File: config.mk
export PLATFORM = asap7
export DESIGN_NAME = mem_1r1w_fifo_flat
export DESIGN_NICKNAME = d
export VERILOG_FILES = /design/src/rtl/mem_1r1w_fifo_pkg.sv /design/src/rtl/mem_1r1w_fifo_if.sv /design/src/rtl/mem_1r1w_fifo_out_buf.sv /design/src/rtl/mem_1r1w_fifo.sv /design/src/flat_wrapper.sv
export SDC_FILE = /design/constraint.sdc
export NUM_CORES = 1
export LEC_CHECK = 0
export BUFFER_PORTS_ARGS = -buffer_cell BUFx2_ASAP7_75t_R
export CORE_ASPECT_RATIO = 0.5
export CORE_MARGIN = 1
export CORE_UTILIZATION = 40
export CORNER = BC
export CTS_BUF_LIST = BUFx2_ASAP7_75t_R BUFx4_ASAP7_75t_R BUFx8_ASAP7_75t_R
export CTS_CLUSTER_DIAMETER = 8
export DETAILED_ROUTE_END_ITERATION = 16
export SLEW_MARGIN = 20
export SYNTH_ARGS = -nofsm -noshare
export SYNTH_HDL_FRONTEND = slang
export SYNTH_SLANG_ARGS = --single-unit
File: constraint.sdc
# times in ps, capacitances in fF
create_clock -name clock -period 340 [get_ports clock]
set_clock_uncertainty 5 [all_clocks]
set_input_delay 51 -clock clock [delete_from_list [all_inputs] [get_ports clock]]
set_output_delay 51 -clock clock [all_outputs]
set_load 0.5 [all_outputs]
File: src/rtl/mem_1r1w_fifo_pkg.sv
// Shared constants and data type for the mem_1r1w FIFO controller and the
// parent that instantiates the 32x64 macro wrapper.
package mem_1r1w_pkg;
    localparam int DEPTH = 32;
    localparam int WIDTH = 64;
    localparam int AW    = 5;
    localparam int CW    = 6;

    // Memory occupancy at which the macro is full (enq_ready drops).
    localparam logic [AW:0] MEM_FULL = DEPTH[AW:0];

    typedef logic [WIDTH-1:0] data_t;
endpackage

File: src/rtl/mem_1r1w_fifo_if.sv
// Producer/consumer handshake bundle of the FIFO plus its occupancy count.
interface mem_1r1w_fifo_if;
    import mem_1r1w_pkg::*;

    logic               enq_valid;
    logic               enq_ready;
    data_t              enq_bits;
    logic               deq_valid;
    logic               deq_ready;
    data_t              deq_bits;
    logic [CW-1:0]      count;

    // FIFO side
    modport slave (
        input  enq_valid, enq_bits, deq_ready,
        output enq_ready, deq_valid, deq_bits, count
    );

    // Producer/consumer side
    modport master (
        output enq_valid, enq_bits, deq_ready,
        input  enq_ready, deq_valid, deq_bits, count
    );
endinterface

File: src/rtl/mem_1r1w_fifo_out_buf.sv
// Two-entry in-order register queue sitting in front of the consumer.
// Head is always slot 0, so dout_o is a plain register output.
module fifo_out_buf
    import mem_1r1w_pkg::*;
(
    input  logic       clock,
    input  logic       reset_n,
    input  logic       push_i,
    input  data_t      din_i,
    input  logic       pop_i,
    output data_t      dout_o,
    output logic [1:0] cnt_o
);
    data_t      d0_q, d0_d;
    data_t      d1_q, d1_d;
    logic [1:0] cnt_q, cnt_d;
    logic [1:0] cnt_after_pop;

    // Pop shifts slot 1 into the head, then a push lands in the first free slot.
    always_comb begin
        d0_d          = d0_q;
        d1_d          = d1_q;
        cnt_after_pop = cnt_q - {1'b0, pop_i};
        if (pop_i) d0_d = d1_q;
        if (push_i) begin
            if (cnt_after_pop == 2'd0) d0_d = din_i;
            else                       d1_d = din_i;
        end
        cnt_d = cnt_after_pop + {1'b0, push_i};
    end

    // Storage and occupancy registers.
    always_ff @(posedge clock or negedge reset_n) begin
        if (!reset_n) begin
            d0_q  <= '0;
            d1_q  <= '0;
            cnt_q <= 2'd0;
        end else begin
            d0_q  <= d0_d;
            d1_q  <= d1_d;
            cnt_q <= cnt_d;
        end
    end

    assign dout_o = d0_q;
    assign cnt_o  = cnt_q;
endmodule

File: src/rtl/mem_1r1w_fifo.sv
// First-word-fall-through FIFO controller around an external 1R1W macro.
// Pointers and counters live here; a 2-entry output buffer hides the
// macro's one-cycle read latency so the consumer sees registered data.
module mem_1r1w_fifo
    import mem_1r1w_pkg::*;
(
    input  logic              clock,
    input  logic              reset_n,
    mem_1r1w_fifo_if.slave    io,
    output logic [AW-1:0]     R0_addr,
    output logic              R0_en,
    output logic              R0_clk,
    input  data_t             R0_data,
    output logic [AW-1:0]     W0_addr,
    output logic              W0_en,
    output logic              W0_clk,
    output data_t             W0_data
);
    logic [AW-1:0] rd_ptr_q, rd_ptr_d;
    logic [AW-1:0] wr_ptr_q, wr_ptr_d;
    logic [AW:0]   mem_cnt_q, mem_cnt_d;
    logic          inflight_q, inflight_d;
    logic [CW-1:0] count_q, count_d;

    logic          enq_fire, deq_fire;
    logic          bypass, mem_wr, mem_rd;
    logic [1:0]    ob_cnt;
    logic [2:0]    ob_free_chk;
    logic [2:0]    ob_pend_chk;
    logic          ob_push;
    data_t         ob_din;
    data_t         ob_head;

    // Handshake, bypass and read-issue decisions from registered state.
    always_comb begin
        enq_fire    = io.enq_valid && io.enq_ready;
        deq_fire    = io.deq_valid && io.deq_ready;
        // deq_fire implies ob_cnt>=1, so neither subtraction underflows.
        ob_free_chk = {1'b0, ob_cnt} - {2'b0, deq_fire};
        ob_pend_chk = {1'b0, ob_cnt} + {2'b0, inflight_q} - {2'b0, deq_fire};
        // Bypass only when nothing older is queued in the memory or in flight.
        bypass      = enq_fire && (mem_cnt_q == '0) && !inflight_q && (ob_free_chk < 3'd2);
        mem_wr      = enq_fire && !bypass;
        mem_rd      = (mem_cnt_q != '0) && (ob_pend_chk < 3'd2);
        // Bypass needs !inflight, so at most one of these pushes per cycle.
        ob_push     = bypass || inflight_q;
        ob_din      = inflight_q ? R0_data : io.enq_bits;
    end

    // Next-state for pointers, occupancy and the total count.
    always_comb begin
        rd_ptr_d   = rd_ptr_q + {{(AW-1){1'b0}}, mem_rd};
        wr_ptr_d   = wr_ptr_q + {{(AW-1){1'b0}}, mem_wr};
        mem_cnt_d  = mem_cnt_q + {{AW{1'b0}}, mem_wr} - {{AW{1'b0}}, mem_rd};
        inflight_d = mem_rd;
        count_d    = count_q + {{(CW-1){1'b0}}, enq_fire} - {{(CW-1){1'b0}}, deq_fire};
    end

    // Controller state registers.
    always_ff @(posedge clock or negedge reset_n) begin
        if (!reset_n) begin
            rd_ptr_q   <= '0;
            wr_ptr_q   <= '0;
            mem_cnt_q  <= '0;
            inflight_q <= 1'b0;
            count_q    <= '0;
        end else begin
            rd_ptr_q   <= rd_ptr_d;
            wr_ptr_q   <= wr_ptr_d;
            mem_cnt_q  <= mem_cnt_d;
            inflight_q <= inflight_d;
            count_q    <= count_d;
        end
    end

    fifo_out_buf u_ob (
        .clock   (clock),
        .reset_n (reset_n),
        .push_i  (ob_push),
        .din_i   (ob_din),
        .pop_i   (deq_fire),
        .dout_o  (ob_head),
        .cnt_o   (ob_cnt)
    );

    // enq_ready depends only on registered memory occupancy.
    assign io.enq_ready = (mem_cnt_q < MEM_FULL);
    assign io.deq_valid = (ob_cnt != 2'd0);
    assign io.deq_bits  = ob_head;
    assign io.count     = count_q;

    assign R0_addr = rd_ptr_q;
    assign R0_en   = mem_rd;
    assign R0_clk  = clock;
    assign W0_addr = wr_ptr_q;
    assign W0_en   = mem_wr;
    assign W0_clk  = clock;
    assign W0_data = io.enq_bits;
endmodule
File: src/flat_wrapper.sv
// flat-port wrapper written by rule: the top's interface ports become plain ports
module mem_1r1w_fifo_flat import mem_1r1w_pkg::*;
  (clock, reset_n, R0_addr, R0_en, R0_clk, R0_data, W0_addr, W0_en, W0_clk, W0_data, io_enq_valid, io_enq_bits, io_deq_ready, io_enq_ready, io_deq_valid, io_deq_bits, io_count);
  mem_1r1w_fifo_if io_i ();
  input  logic clock;
  input  logic reset_n;
  output logic [AW-1:0] R0_addr;
  output logic R0_en;
  output logic R0_clk;
  input  data_t R0_data;
  output logic [AW-1:0] W0_addr;
  output logic W0_en;
  output logic W0_clk;
  output data_t W0_data;
  input wire logic [$bits(io_i.enq_valid)-1:0] io_enq_valid;
  input wire logic [$bits(io_i.enq_bits)-1:0] io_enq_bits;
  input wire logic [$bits(io_i.deq_ready)-1:0] io_deq_ready;
  output wire logic [$bits(io_i.enq_ready)-1:0] io_enq_ready;
  output wire logic [$bits(io_i.deq_valid)-1:0] io_deq_valid;
  output wire logic [$bits(io_i.deq_bits)-1:0] io_deq_bits;
  output wire logic [$bits(io_i.count)-1:0] io_count;
  assign io_i.enq_valid = io_enq_valid;
  assign io_i.enq_bits = io_enq_bits;
  assign io_i.deq_ready = io_deq_ready;
  assign io_enq_ready = io_i.enq_ready;
  assign io_deq_valid = io_i.deq_valid;
  assign io_deq_bits = io_i.deq_bits;
  assign io_count = io_i.count;
  mem_1r1w_fifo u_core (.clock(clock), .reset_n(reset_n), .io(io_i), .R0_addr(R0_addr), .R0_en(R0_en), .R0_clk(R0_clk), .R0_data(R0_data), .W0_addr(W0_addr), .W0_en(W0_en), .W0_clk(W0_clk), .W0_data(W0_data));
endmodule
# Yosys cells after proc, flatten, opt, wreduce, memory -nomap -nowiden
# Cells that the tools add are included.
[word_totals] out_inout_bits=150 inputBits=132 wordCells=42 regBits=153
[classes] bitwise=1 n_lt_le_gt_ge=3 n_addsub=11 reduce_logical=15 n_mux=4
[ops] op="$mux 64" n=4
[ops] op="$add 6x1->6" n=2
[ops] op="$sub 6x1->6" n=2
[ops] op="$add 5x1->5" n=2
[ops] op="$logic_and 1x1->1" n=7
[ops] op="$logic_not 6->1" n=1
[ops] op="$lt 3x2->1 const B" n=2
[ops] op="$lt 6x6->1 const B" n=1
[ops] op="$reduce_bool 6->1" n=1
[ops] op="$add 2x1->3" n=1
[ops] op="$sub 2x1->3" n=1
[ops] op="$sub 3x1->3" n=1
[ops] op="$add 2x1->2" n=1
[ops] op="$logic_not 1->1" n=2
[ops] op="$logic_not 2->1" n=1
[ops] op="$reduce_and 2->1" n=1
[ops] op="$reduce_bool 2->1" n=1
[ops] op="$sub 2x1->2" n=1
[ops] op="$logic_or 1x1->1" n=1
[ops] op="$not 1->1" n=1

# Longest topological paths before layout
# Gate-level depths: netlist (run 1).
[logic_depth] ltp_word=9 depth_mapped=11 mapped_depth_nobuf=9

# By module
# A second synthesis (run 1) with hierarchy kept.
[unflattened] hier_cells=905 hier_area_um2=124.878
[by_module_without_submodules] module="fifo_out_buf" area_per_inst_um2=88.719 cells_per_inst=569 seq_area_each_um2=49.280 n_inst=1
[by_module_without_submodules] module="mem_1r1w_fifo" area_per_inst_um2=36.158 cells_per_inst=336 seq_area_each_um2=8.719 n_inst=1

==> results of run 1 <==
==> power groups by stage <==
stage                     Combinational [mW]  Clock (mW)  Sequential (mW)
after floorplan                         2.13     0.00949             1.50
after global placement                  2.43     0.00949             1.53
after detailed placement                2.45     0.00949             1.53
after CTS                               2.46       0.562             1.52
after global routing                    2.57       0.582             1.54
final                                   2.45       0.553             1.52
==> sequential cells by signal, indices dropped and copies added (netlist names) <==
register,cells
u_core.u_ob.dout_o,64
u_core.R0_addr,5
u_core.u_ob.cnt_o,2
u_core.io.count,6
u_core.W0_addr,5
u_core.mem_cnt_q,6
u_core.u_ob.d1_q,64
u_core.inflight_q,1
==> stage by stage <==
stage,area [µm²],std cells
finish,150.9,1354
detailed placement,146.5,1321
global placement,146.5,1321
global route,150.9,1354
floorplan,132.5,1057
CTS,150.9,1354
==> how the worst min path moves through the flow <==
stage	cells after the start	from	endpoint
after global routing	2	reset_n	u_core.u_ob.dout_o[8]$_DFF_PN0_
final	2	reset_n	u_core.u_ob.dout_o[8]$_DFF_PN0_
after CTS	2	reset_n	u_core.u_ob.dout_o[8]$_DFF_PN0_
after detailed placement	2	u_core.W0_addr[4]$_DFF_PN0_	u_core.W0_addr[4]$_DFF_PN0_
after global placement	2	u_core.W0_addr[4]$_DFF_PN0_	u_core.W0_addr[4]$_DFF_PN0_
after floorplan	0	reset_n	u_core.R0_addr[0]$_DFF_PN0_
==> layout make-up <==
class	count	area (µm²)
inverters	91	3.995
clock buffers	23	3.616
tie cells	153	6.692
fillers	1680	160.3
clock inverters	11	0.8456
well taps	92	2.683
multi-input cells	537	53.04
flip-flops and latches	153	58.00
repair buffers	294	22.06
==> synth_stat cells <==
cell / instances / area [µm²]
XNOR2x2: 22 / 3.528
NAND2x2: 2 / 0.2916
DFFASRHQNx1: 153 / 58.00
OR2x2: 2 / 0.1750
BUFx3: 7 / 0.6124
AND5x1: 2 / 0.2333
BUFx6f: 3 / 0.4374
OR5x1: 1 / 0.1166
OAI21x1: 3 / 0.3499
BUFx2: 102 / 7.436
TIEHIx1: 1 / 0.04374
AND5x2: 1 / 0.2916
XNOR2x1: 1 / 0.1750
AO31x2: 2 / 0.4666
AOI211x1: 1 / 0.1750
OR3x2: 1 / 0.1021
AND3x2: 1 / 0.1021
AND2x2: 74 / 6.474
AND3x4: 1 / 0.2041
OA21x2: 67 / 6.838
BUFx4f: 4 / 0.4666
OA211x2: 65 / 7.582
OR4x1: 7 / 0.7144
AND2x4: 1 / 0.1458
NAND2x1: 134 / 11.72
FAx1: 2 / 0.4082
NOR2x1: 4 / 0.3499
AND3x1: 3 / 0.2624
AO22x1: 2 / 0.2624
AO21x1: 134 / 11.72
INVx1: 91 / 3.980
OR3x1: 4 / 0.3499
BUFx12f: 7 / 1.837
==> logic make-up (layout without fill, tap and decap cells) <==
| logic type | Yosys count | in the layout | synth area share |
|---|---|---|---|
| DFF | 153 | 153 | 0.4608 |
| and+or+nand+nor | 238 | 238 | 0.1711 |
| xor gates and xnor gates | 23 | 23 | 0.02943 |
| other | 1 | 153 | 0.0003475 |
| AOI/OAI and AO/OA | 274 | 274 | 0.2177 |
| adders and majority gates | 2 | 2 | 0.003244 |
| buffers and inverters | 214 | 419 | 0.1174 |
==> metal layers <==
metal  track usage  wire length, µm
M2          0.1797              993
M3          0.1765             1385
M4         0.02720              202
M5         0.03566              198
M6               0                0
M7               0                0
==> timing repair <==
action	4_1_cts	5_1_grt
setup buffers	0	0
hold buffers	1	0
endpoints found under the hold margin	13	0
==> worst max-delay path, cell delays in order <==
cell	delay, ps
BUFx8	21
BUFx8	25
BUFx2	14
==> impl_metrics.tcl, run 1 <==
set metrics [dict create \
    root_buffer "BUFx8" \
    reg2reg_slack_ps 58 \
    startpoint_type "clock port" \
    wl_per_cell_um 2.052 \
    hold_viol 0 \
    n_antenna_cell 0 \
    cts_tree "built" \
    dr.pass1.iters 4 \
    seqPwrFrac 0.336 \
    finalWirelength_um 2779 \
    relSlewSlack 0.2683 \
    yosysSeqAreaShare 0.4608 \
    vias 9287 \
    slew_viol_final 0 \
    rr_endpoint "u_core.u_ob.dout_o[10]$_DFF_PN0_" \
    setup_violations 0 \
    antenna_left 0 \
    clk_pin_slew_ps 13 \
    drv_cap 0 \
    rows 46 \
    status "finished, final reports clean" \
    design.core.area_um2 311.2 \
    hold_class "input pin to asynchronous set/reset pin" \
    worstMarginPinSlew_ps 234.1 \
    grt_max_degree 101 \
    setup_tns_ps 0 \
    die_h_um 14.54 \
    total_power_mw 4.519 \
    dp_hpwl_um 1932 \
    worst_slack_ps 50.63 \
    syn_to_final_growth_pct 19.93 \
    drive_gt1_frac 0.4501 \
    drc 0 \
    p_sw_frac 0.3560 \
    crit_required_ps 284 \
    cp-startpoint "clock" \
    synth_seq_cells 153 \
    crit_path_end_kind "output port" \
    ys_types 33 \
    gp_congestion 0.5400 \
    peakVddDrop_mv 7.687 \
    clk_path_buf_depth 2 \
    p_clk_frac 0.122 \
    p_leak_nw 75.44 \
    clock_latency_ps 49 \
    worstPathArrival_ps 233 \
    port_buffers 281 \
    holdWs_ps 7.310 \
    pwr-share-comb 0.542 \
    layout.nets 1383 \
    post-place-ws_ps 75.35 \
    ff2ff_path_depth 5 \
    dieWidth_um 27.09 \
    cts_resized 0 \
    critPathCapture "R0_clk" \
    final_util 0.4850 \
    rsz0062_at_grt "no" \
    ys_warn_count 1 \
    grt_usage 0.08573 \
    syn_area_per_cell_um2 0.1391 \
    p_per_area_nw_per_um2 29940 \
    netlist_area_um2 125.9 \
    final_cell_mix "BUFx2, DFFASRHQNx1, TIEHIx1" \
    layout_commonest_cell "BUFx2" \
    grt_pass1_wl_um 4369 \
    regToRegStartpoint "u_core.u_ob.cnt_o[1]$_DFF_PN0_" \
    grt.overflow.total 0 \
    crit_fanout 16 \
    internal-power_mw 2.910 \
    numCtsBuffers 17 \
    die_area_um2 393.9 \
    vias_per_cell 6.859 \
    criticalPathCategory "clock port to output port" \
    drtIter0Drc 213 \
    switching_power_mw 1.609 \
    cts_max_level 4 \
    grt_pass1_vias 8978 \
    synth_cells 905 \
    start_util 0.4044 \
    io_pins 282 \
]
Note: power is estimated with default switching activity, not from simulation.
==> run 2, diff against run 1 <==
Settings changed: PLACE_DENSITY from default to 0.65, SYNTH_HIERARCHICAL from default to 1, SYNTH_MINIMUM_KEEP_SIZE from default to 0.
==> run 2 against run 1 <==
Against the previous run: sequential share of layout area shrank 0.070 points; utilization grew 1.4 points; highest routed layer unchanged; clock-buffer cell count up 4; non-clock buffer count increased by 6; critical path depth rose by 5; critical path type is now register to register; synthesized area decreased by 0.78%.
==> impl_metrics.tcl, run 2 <==
set metrics [dict create \
    status "finished, final reports clean" \
    ys_types 35 \
    synth_cells 905 \
    worstMarginPinSlew_ps 176.2 \
    cts_resized 0 \
    nFillCells 1609 \
    m3_length_um 1412 \
    wl_m2_um 962 \
    hold_viol 0 \
    relSlewSlack 0.4495 \
    drive_gt1_frac 0.4498 \
    rsz0062_at_grt "no" \
    grt_pass1_wl_um 4445 \
    port_buffers 281 \
    setup_tns_ps 0 \
    setup_violations 0 \
    final_cell_mix "BUFx2, DFFASRHQNx1, TIEHIx1" \
    syn_to_final_growth_pct 21.09 \
    worstPathArrival_ps 353 \
    cts_setup_buffers 0 \
    post-place-ws_ps 41.65 \
    p_clk_frac 0.128 \
    hold_class "input pin to asynchronous set/reset pin" \
    netlist_area_um2 124.9 \
    grt_pass1_vias 9147 \
    cts_tree "built" \
    cts_max_level 4 \
    wl_per_cell_um 2.067 \
    finalWirelength_um 2801 \
    grt_usage 0.08834 \
    dieWidth_um 26.99 \
    seqPwrFrac 0.322 \
    root_buffer "BUFx8" \
    synth_ff_type "DFFASRHQNx1" \
    synthTopCellsByCount "DFFASRHQNx1, AO21x1, NAND2x1" \
    antenna_left 0 \
    pwr-share-comb 0.550 \
    vias_per_cell 6.861 \
    peakVddDrop_mv 9.008 \
    drv_cap 0 \
    clk_pin_slew_ps 13 \
    syn_area_per_cell_um2 0.1380 \
    period_needed_ps 314.8 \
    drtIter0Drc 315 \
    dp_hpwl_um 2001 \
    die_area_um2 391.2 \
    register_area_um2 58.00 \
    topRoutingLayerUsed "M5" \
    ys_warn_count 34 \
    yosys-top-cells-area "DFFASRHQNx1, AO21x1, NAND2x1" \
    internal-power_mw 3.028 \
    numCtsBuffers 17 \
    io_pins 282 \
    dr.pass1.iters 3 \
    start_util 0.4120 \
    crit_fanout 64 \
    crit_path_end_kind "register" \
    grt.overflow.total 0 \
    dpl_cell_area_um2 146.1 \
    design.core.area_um2 303.1 \
    slew_viol_final 0 \
    fmaxAchievable_mhz 3176 \
    yosysSeqAreaShare 0.4644 \
    clk_path_buf_depth 2 \
    finalCritPeriodShare 0.9260 \
    grt_max_degree 102 \
    gp_congestion 0.5409 \
    layout_commonest_cell "BUFx2" \
    ctsHoldBuffers 0 \
    p_leak_nw 76.37 \
    synth.most_common_cell "DFFASRHQNx1" \
    synth_seq_cells 153 \
    synth_top_area_frac 0.4644 \
    multi_input_area_um2 52.08 \
    n_antenna_cell 0 \
    final_util 0.4988 \
    die_h_um 14.49 \
    layout.nets 1387 \
    clock_latency_ps 49 \
    async_reset_ff_frac 1.000 \
    startpoint_type "register" \
    synth_largest_area_cell "DFFASRHQNx1" \
    worst_slack_ps 25.15 \
    switching_power_mw 1.638 \
    crit_required_ps 378 \
    rows 45 \
    finalInstanceArea_um2 151.2 \
    p_per_area_nw_per_um2 30860 \
    dr_wl_m4_um 216 \
    vias 9296 \
    criticalPathCategory "register to register" \
    drc 0 \
    p_sw_frac 0.3511 \
]
run 2: cell count changes after synthesis, moves of 3 or more:
cell,before,now
AO21x2,0,3
XNOR2x2,22,17
OR4x2,0,3
AO21x1,134,138
BUFx4f,4,0
AND2x2,74,71
OR4x1,7,1
BUFx2,102,109
XNOR2x1,1,4
AND3x1,3,6
run 2: area by class of cell:
cell class | instances | share of cell area
sequential | 153 | 0.3836
multi-input combinational | 532 | 0.3444
timing repair buffer | 300 | 0.1502
tie | 153 | 0.04426
clock buffer | 27 | 0.02989
inverter | 94 | 0.02767
tap | 90 | 0.01736
clock inverter | 6 | 0.002603
run 2: path summary, 6_finish.rpt:
kind                                          startpoint                                to  slack, ps  cells past startpoint
setup / recovery           u_core/mem_cnt_q[2]$_DFF_PN0_  u_core/u_ob/dout_o[23]$_DFF_PN0_         25                      8
hold / removal                                   reset_n       u_core/W0_addr[4]$_DFF_PN0_          4                      1
setup reg to reg           u_core/mem_cnt_q[2]$_DFF_PN0_  u_core/u_ob/dout_o[23]$_DFF_PN0_         25                      8
hold reg to reg              u_core/W0_addr[4]$_DFF_PN0_       u_core/W0_addr[4]$_DFF_PN0_         37                      2
max in group asynchronous                        reset_n  u_core/u_ob/dout_o[22]$_DFF_PN0_        226                      2
min in group clock                           R0_data[30]  u_core/u_ob/dout_o[30]$_DFF_PN0_         25                      3
run 2: power groups by stage:
stage	registers [mW]	clock network [mW]	logic [mW]
after detailed placement	1.52	0.00949	2.56
after global routing	1.52	0.631	2.69
final	1.50	0.598	2.56
after floorplan	1.49	0.00949	2.23
after CTS	1.51	0.607	2.57
after global placement	1.51	0.00949	2.53
run 2: logic make-up (layout without fill, tap and decap cells):
group                      count (synthesis)  in the layout  share of synthesized area
other                                      2            153                  0.0007005
and+or+nand+nor                          231            231                     0.1651
adders and majority gates                  2              2                   0.003269
AOI/OAI and AO/OA                        276            276                     0.2186
buffers and inverters                    218            427                     0.1178
DFF                                      153            153                     0.4644
xor gates and xnor gates                  23             23                    0.03012
run 2: through the flow:
step	power [mW]	instances	hold slack (ps)
after CTS	4.684	1354	2.892
after floorplan	3.735	1056	29.10
after global placement	4.057	1323	36.80
final	4.666	1355	3.612
after detailed placement	4.088	1323	37.02
after global routing	4.843	1355	2.360
run 2: routing by layer:
metal  global-route usage  vias up
M7                      0        -
M3                 0.1837      572
M5                0.04106        0
M1                      -     3405
M4                0.02840      255
M6                      0        0
M2                 0.1794     5064
run 2: worst max-delay path, cell delays in order (launching register included):
cell,delay [ps]
DFFASRHQNx1,57
AND4x2,32
AND3x4,22
NAND2x1,8
OAI21x1,16
AND2x2,23
NAND2x2,43
OA211x2,59
AO21x1,17
==> run 3, diff against run 2 <==
Settings changed: REMOVE_ABC_BUFFERS from default to 1.
==> run 3 against run 2 <==
Against the previous run: maximum frequency is 0.69% higher; critical path depth stayed put; wire length rose by 0.93%; design area down 0.54%; largest power group unchanged.
==> impl_metrics.tcl, run 3 (synthesis results as in run 2) <==
set metrics [dict create \
    dp_hpwl_um 2051 \
    p_clk_frac 0.118 \
    cts_tree "built" \
    final_cell_mix "BUFx2, DFFASRHQNx1, TIEHIx1" \
    startpoint_type "register" \
    crit_fanout 64 \
    numCtsBuffers 17 \
    syn_to_final_growth_pct 20.43 \
    cpMaxStageDelayCell "OA211x2" \
    p_sw_frac 0.3634 \
    register_area_um2 58.00 \
    cts_resized 0 \
    crit_chain "AND4x2 > AND3x4 > NAND2x1 > OAI21x1 > AND2x2 > NAND2x2 > OA211x2 > AO21x1" \
    layout_commonest_cell "BUFx2" \
    hold_class "input pin to asynchronous set/reset pin" \
    switching_power_mw 1.679 \
    cts_max_level 4 \
    post-place-ws_ps 42.35 \
    rows 45 \
    total_power_mw 4.622 \
    die_area_um2 391.2 \
    fmaxAchievable_mhz 3198 \
    clk_path_buf_depth 2 \
    internal-power_mw 2.942 \
    grt_pass1_vias 9107 \
    p_leak_nw 75.58 \
    grt_pass1_wl_um 4415 \
    ff2ff_path_depth 8 \
    n_antenna_cell 0 \
    finalCritPeriodShare 0.9197 \
    ctsHoldBuffers 0 \
    reg2reg_slack_ps 27 \
    seqPwrFrac 0.326 \
    layout.nets 1385 \
    nFillCells 1586 \
    criticalPathCategory "register to register" \
    rsz0062_at_grt "no" \
    pwr-share-comb 0.556 \
    clock_latency_ps 50 \
    peakVddDrop_mv 7.163 \
    worst_slack_ps 27.30 \
    vias 9398 \
    port_buffers 281 \
    status "finished, final reports clean" \
    worstPathArrival_ps 352 \
    relSlewSlack 0.3976 \
    vias_per_cell 6.941 \
    start_util 0.4120 \
    rr_endpoint "u_core/u_ob/dout_o[41]$_DFF_PN0_" \
    crit_path_end_kind "register" \
    multi_input_area_um2 52.08 \
    drive_gt1_frac 0.4494 \
    setup_tns_ps 0 \
    final_util 0.4962 \
    cp_slowest_stage_delay_ps 59 \
    root_buffer "BUFx8" \
    p_per_area_nw_per_um2 30730 \
    regToRegStartpoint "u_core/mem_cnt_q[2]$_DFF_PN0_" \
    setup_violations 0 \
    dr.pass1.iters 4 \
    drc 0 \
    dpl_cell_area_um2 146.2 \
    finalWirelength_um 2827 \
    worstMarginPinSlew_ps 192.8 \
    cts_setup_buffers 0 \
    drv_cap 0 \
    dieWidth_um 26.99 \
    crit_required_ps 379 \
    finalInstanceArea_um2 150.4 \
    grt_usage 0.08723 \
    gp_congestion 0.5517 \
    grt_max_degree 75 \
    design.core.area_um2 303.1 \
    drtIter0Drc 216 \
    slew_viol_final 0 \
    die_h_um 14.49 \
    io_pins 282 \
    period_needed_ps 312.7 \
    antenna_left 0 \
    clk_pin_slew_ps 16 \
    wl_per_cell_um 2.088 \
    hold_viol 0 \
    grt.overflow.total 0 \
]
## run 3: cell types whose count changed in the layout (fill, tap and decap cells not counted), moves of 3 or more
| cell | delta |
|---|---|
| INVx3 | +4 |
| BUFx8 | -8 |
| BUFx3 | -3 |
| INVx4 | +4 |
| INVx5 | +4 |
| INVx2 | -3 |
## run 3: per-layer routing
metal,global-route usage,wire (µm)
M4,0.02103,156
M7,0,0
M3,0.1835,1455
M2,0.1782,992
M6,0,0
M5,0.04399,222
## run 3: how the worst max path moves through the flow
| stage | from | endpoint | slack (ps) | depth (start not counted) |
|---|---|---|---|---|
| global placement | u_core/mem_cnt_q[2]$_DFF_PN0_ | u_core/u_ob/dout_o[41]$_DFF_PN0_ | 46 | 8 |
| detailed placement | u_core/mem_cnt_q[2]$_DFF_PN0_ | u_core/u_ob/dout_o[10]$_DFF_PN0_ | 42 | 8 |
| CTS | u_core/mem_cnt_q[2]$_DFF_PN0_ | u_core/u_ob/dout_o[15]$_DFF_PN0_ | 38 | 8 |
| global route | u_core/mem_cnt_q[2]$_DFF_PN0_ | u_core/u_ob/dout_o[54]$_DFF_PN0_ | 22 | 8 |
| floorplan | u_core/inflight_q$_DFF_PN0_ | u_core/mem_cnt_q[4]$_DFF_PN0_ | -201 | 11 |
| finish | u_core/mem_cnt_q[2]$_DFF_PN0_ | u_core/u_ob/dout_o[41]$_DFF_PN0_ | 27 | 8 |
## run 3: final cells by class
type / instances / area share
inverters: 94 / 0.02782
clock inverters: 15 / 0.008434
multi-input cells: 532 / 0.3463
flip-flops and latches: 153 / 0.3857
tie cells: 153 / 0.04450
well taps: 90 / 0.01745
repair buffers: 298 / 0.1491
clock buffers: 19 / 0.02075
## run 3: metrics by stage
step	cells	hold WS (ps)
finish	1354	7.164
global route	1354	7.296
CTS	1354	10.56
detailed placement	1322	37.21
global placement	1322	36.83
floorplan	932	29.10
## run 3: power by group through the flow
stage               registers (mW)  logic (mW)  clock network [mW]
floorplan                     1.53        2.08                   0
global placement              1.52        2.54             0.00949
detailed placement            1.52        2.56             0.00949
CTS                           1.51        2.57               0.552
global route                  1.52        2.69               0.576
finish                        1.51        2.57               0.547
## run 3: critical path, delay by kind of cell, from the launching register on
family | cells | cell delay [ps]
flip-flops | 1 | 58
AND/OR/NAND/NOR | 5 | 126
AO/OA/AOI/OAI | 3 | 92
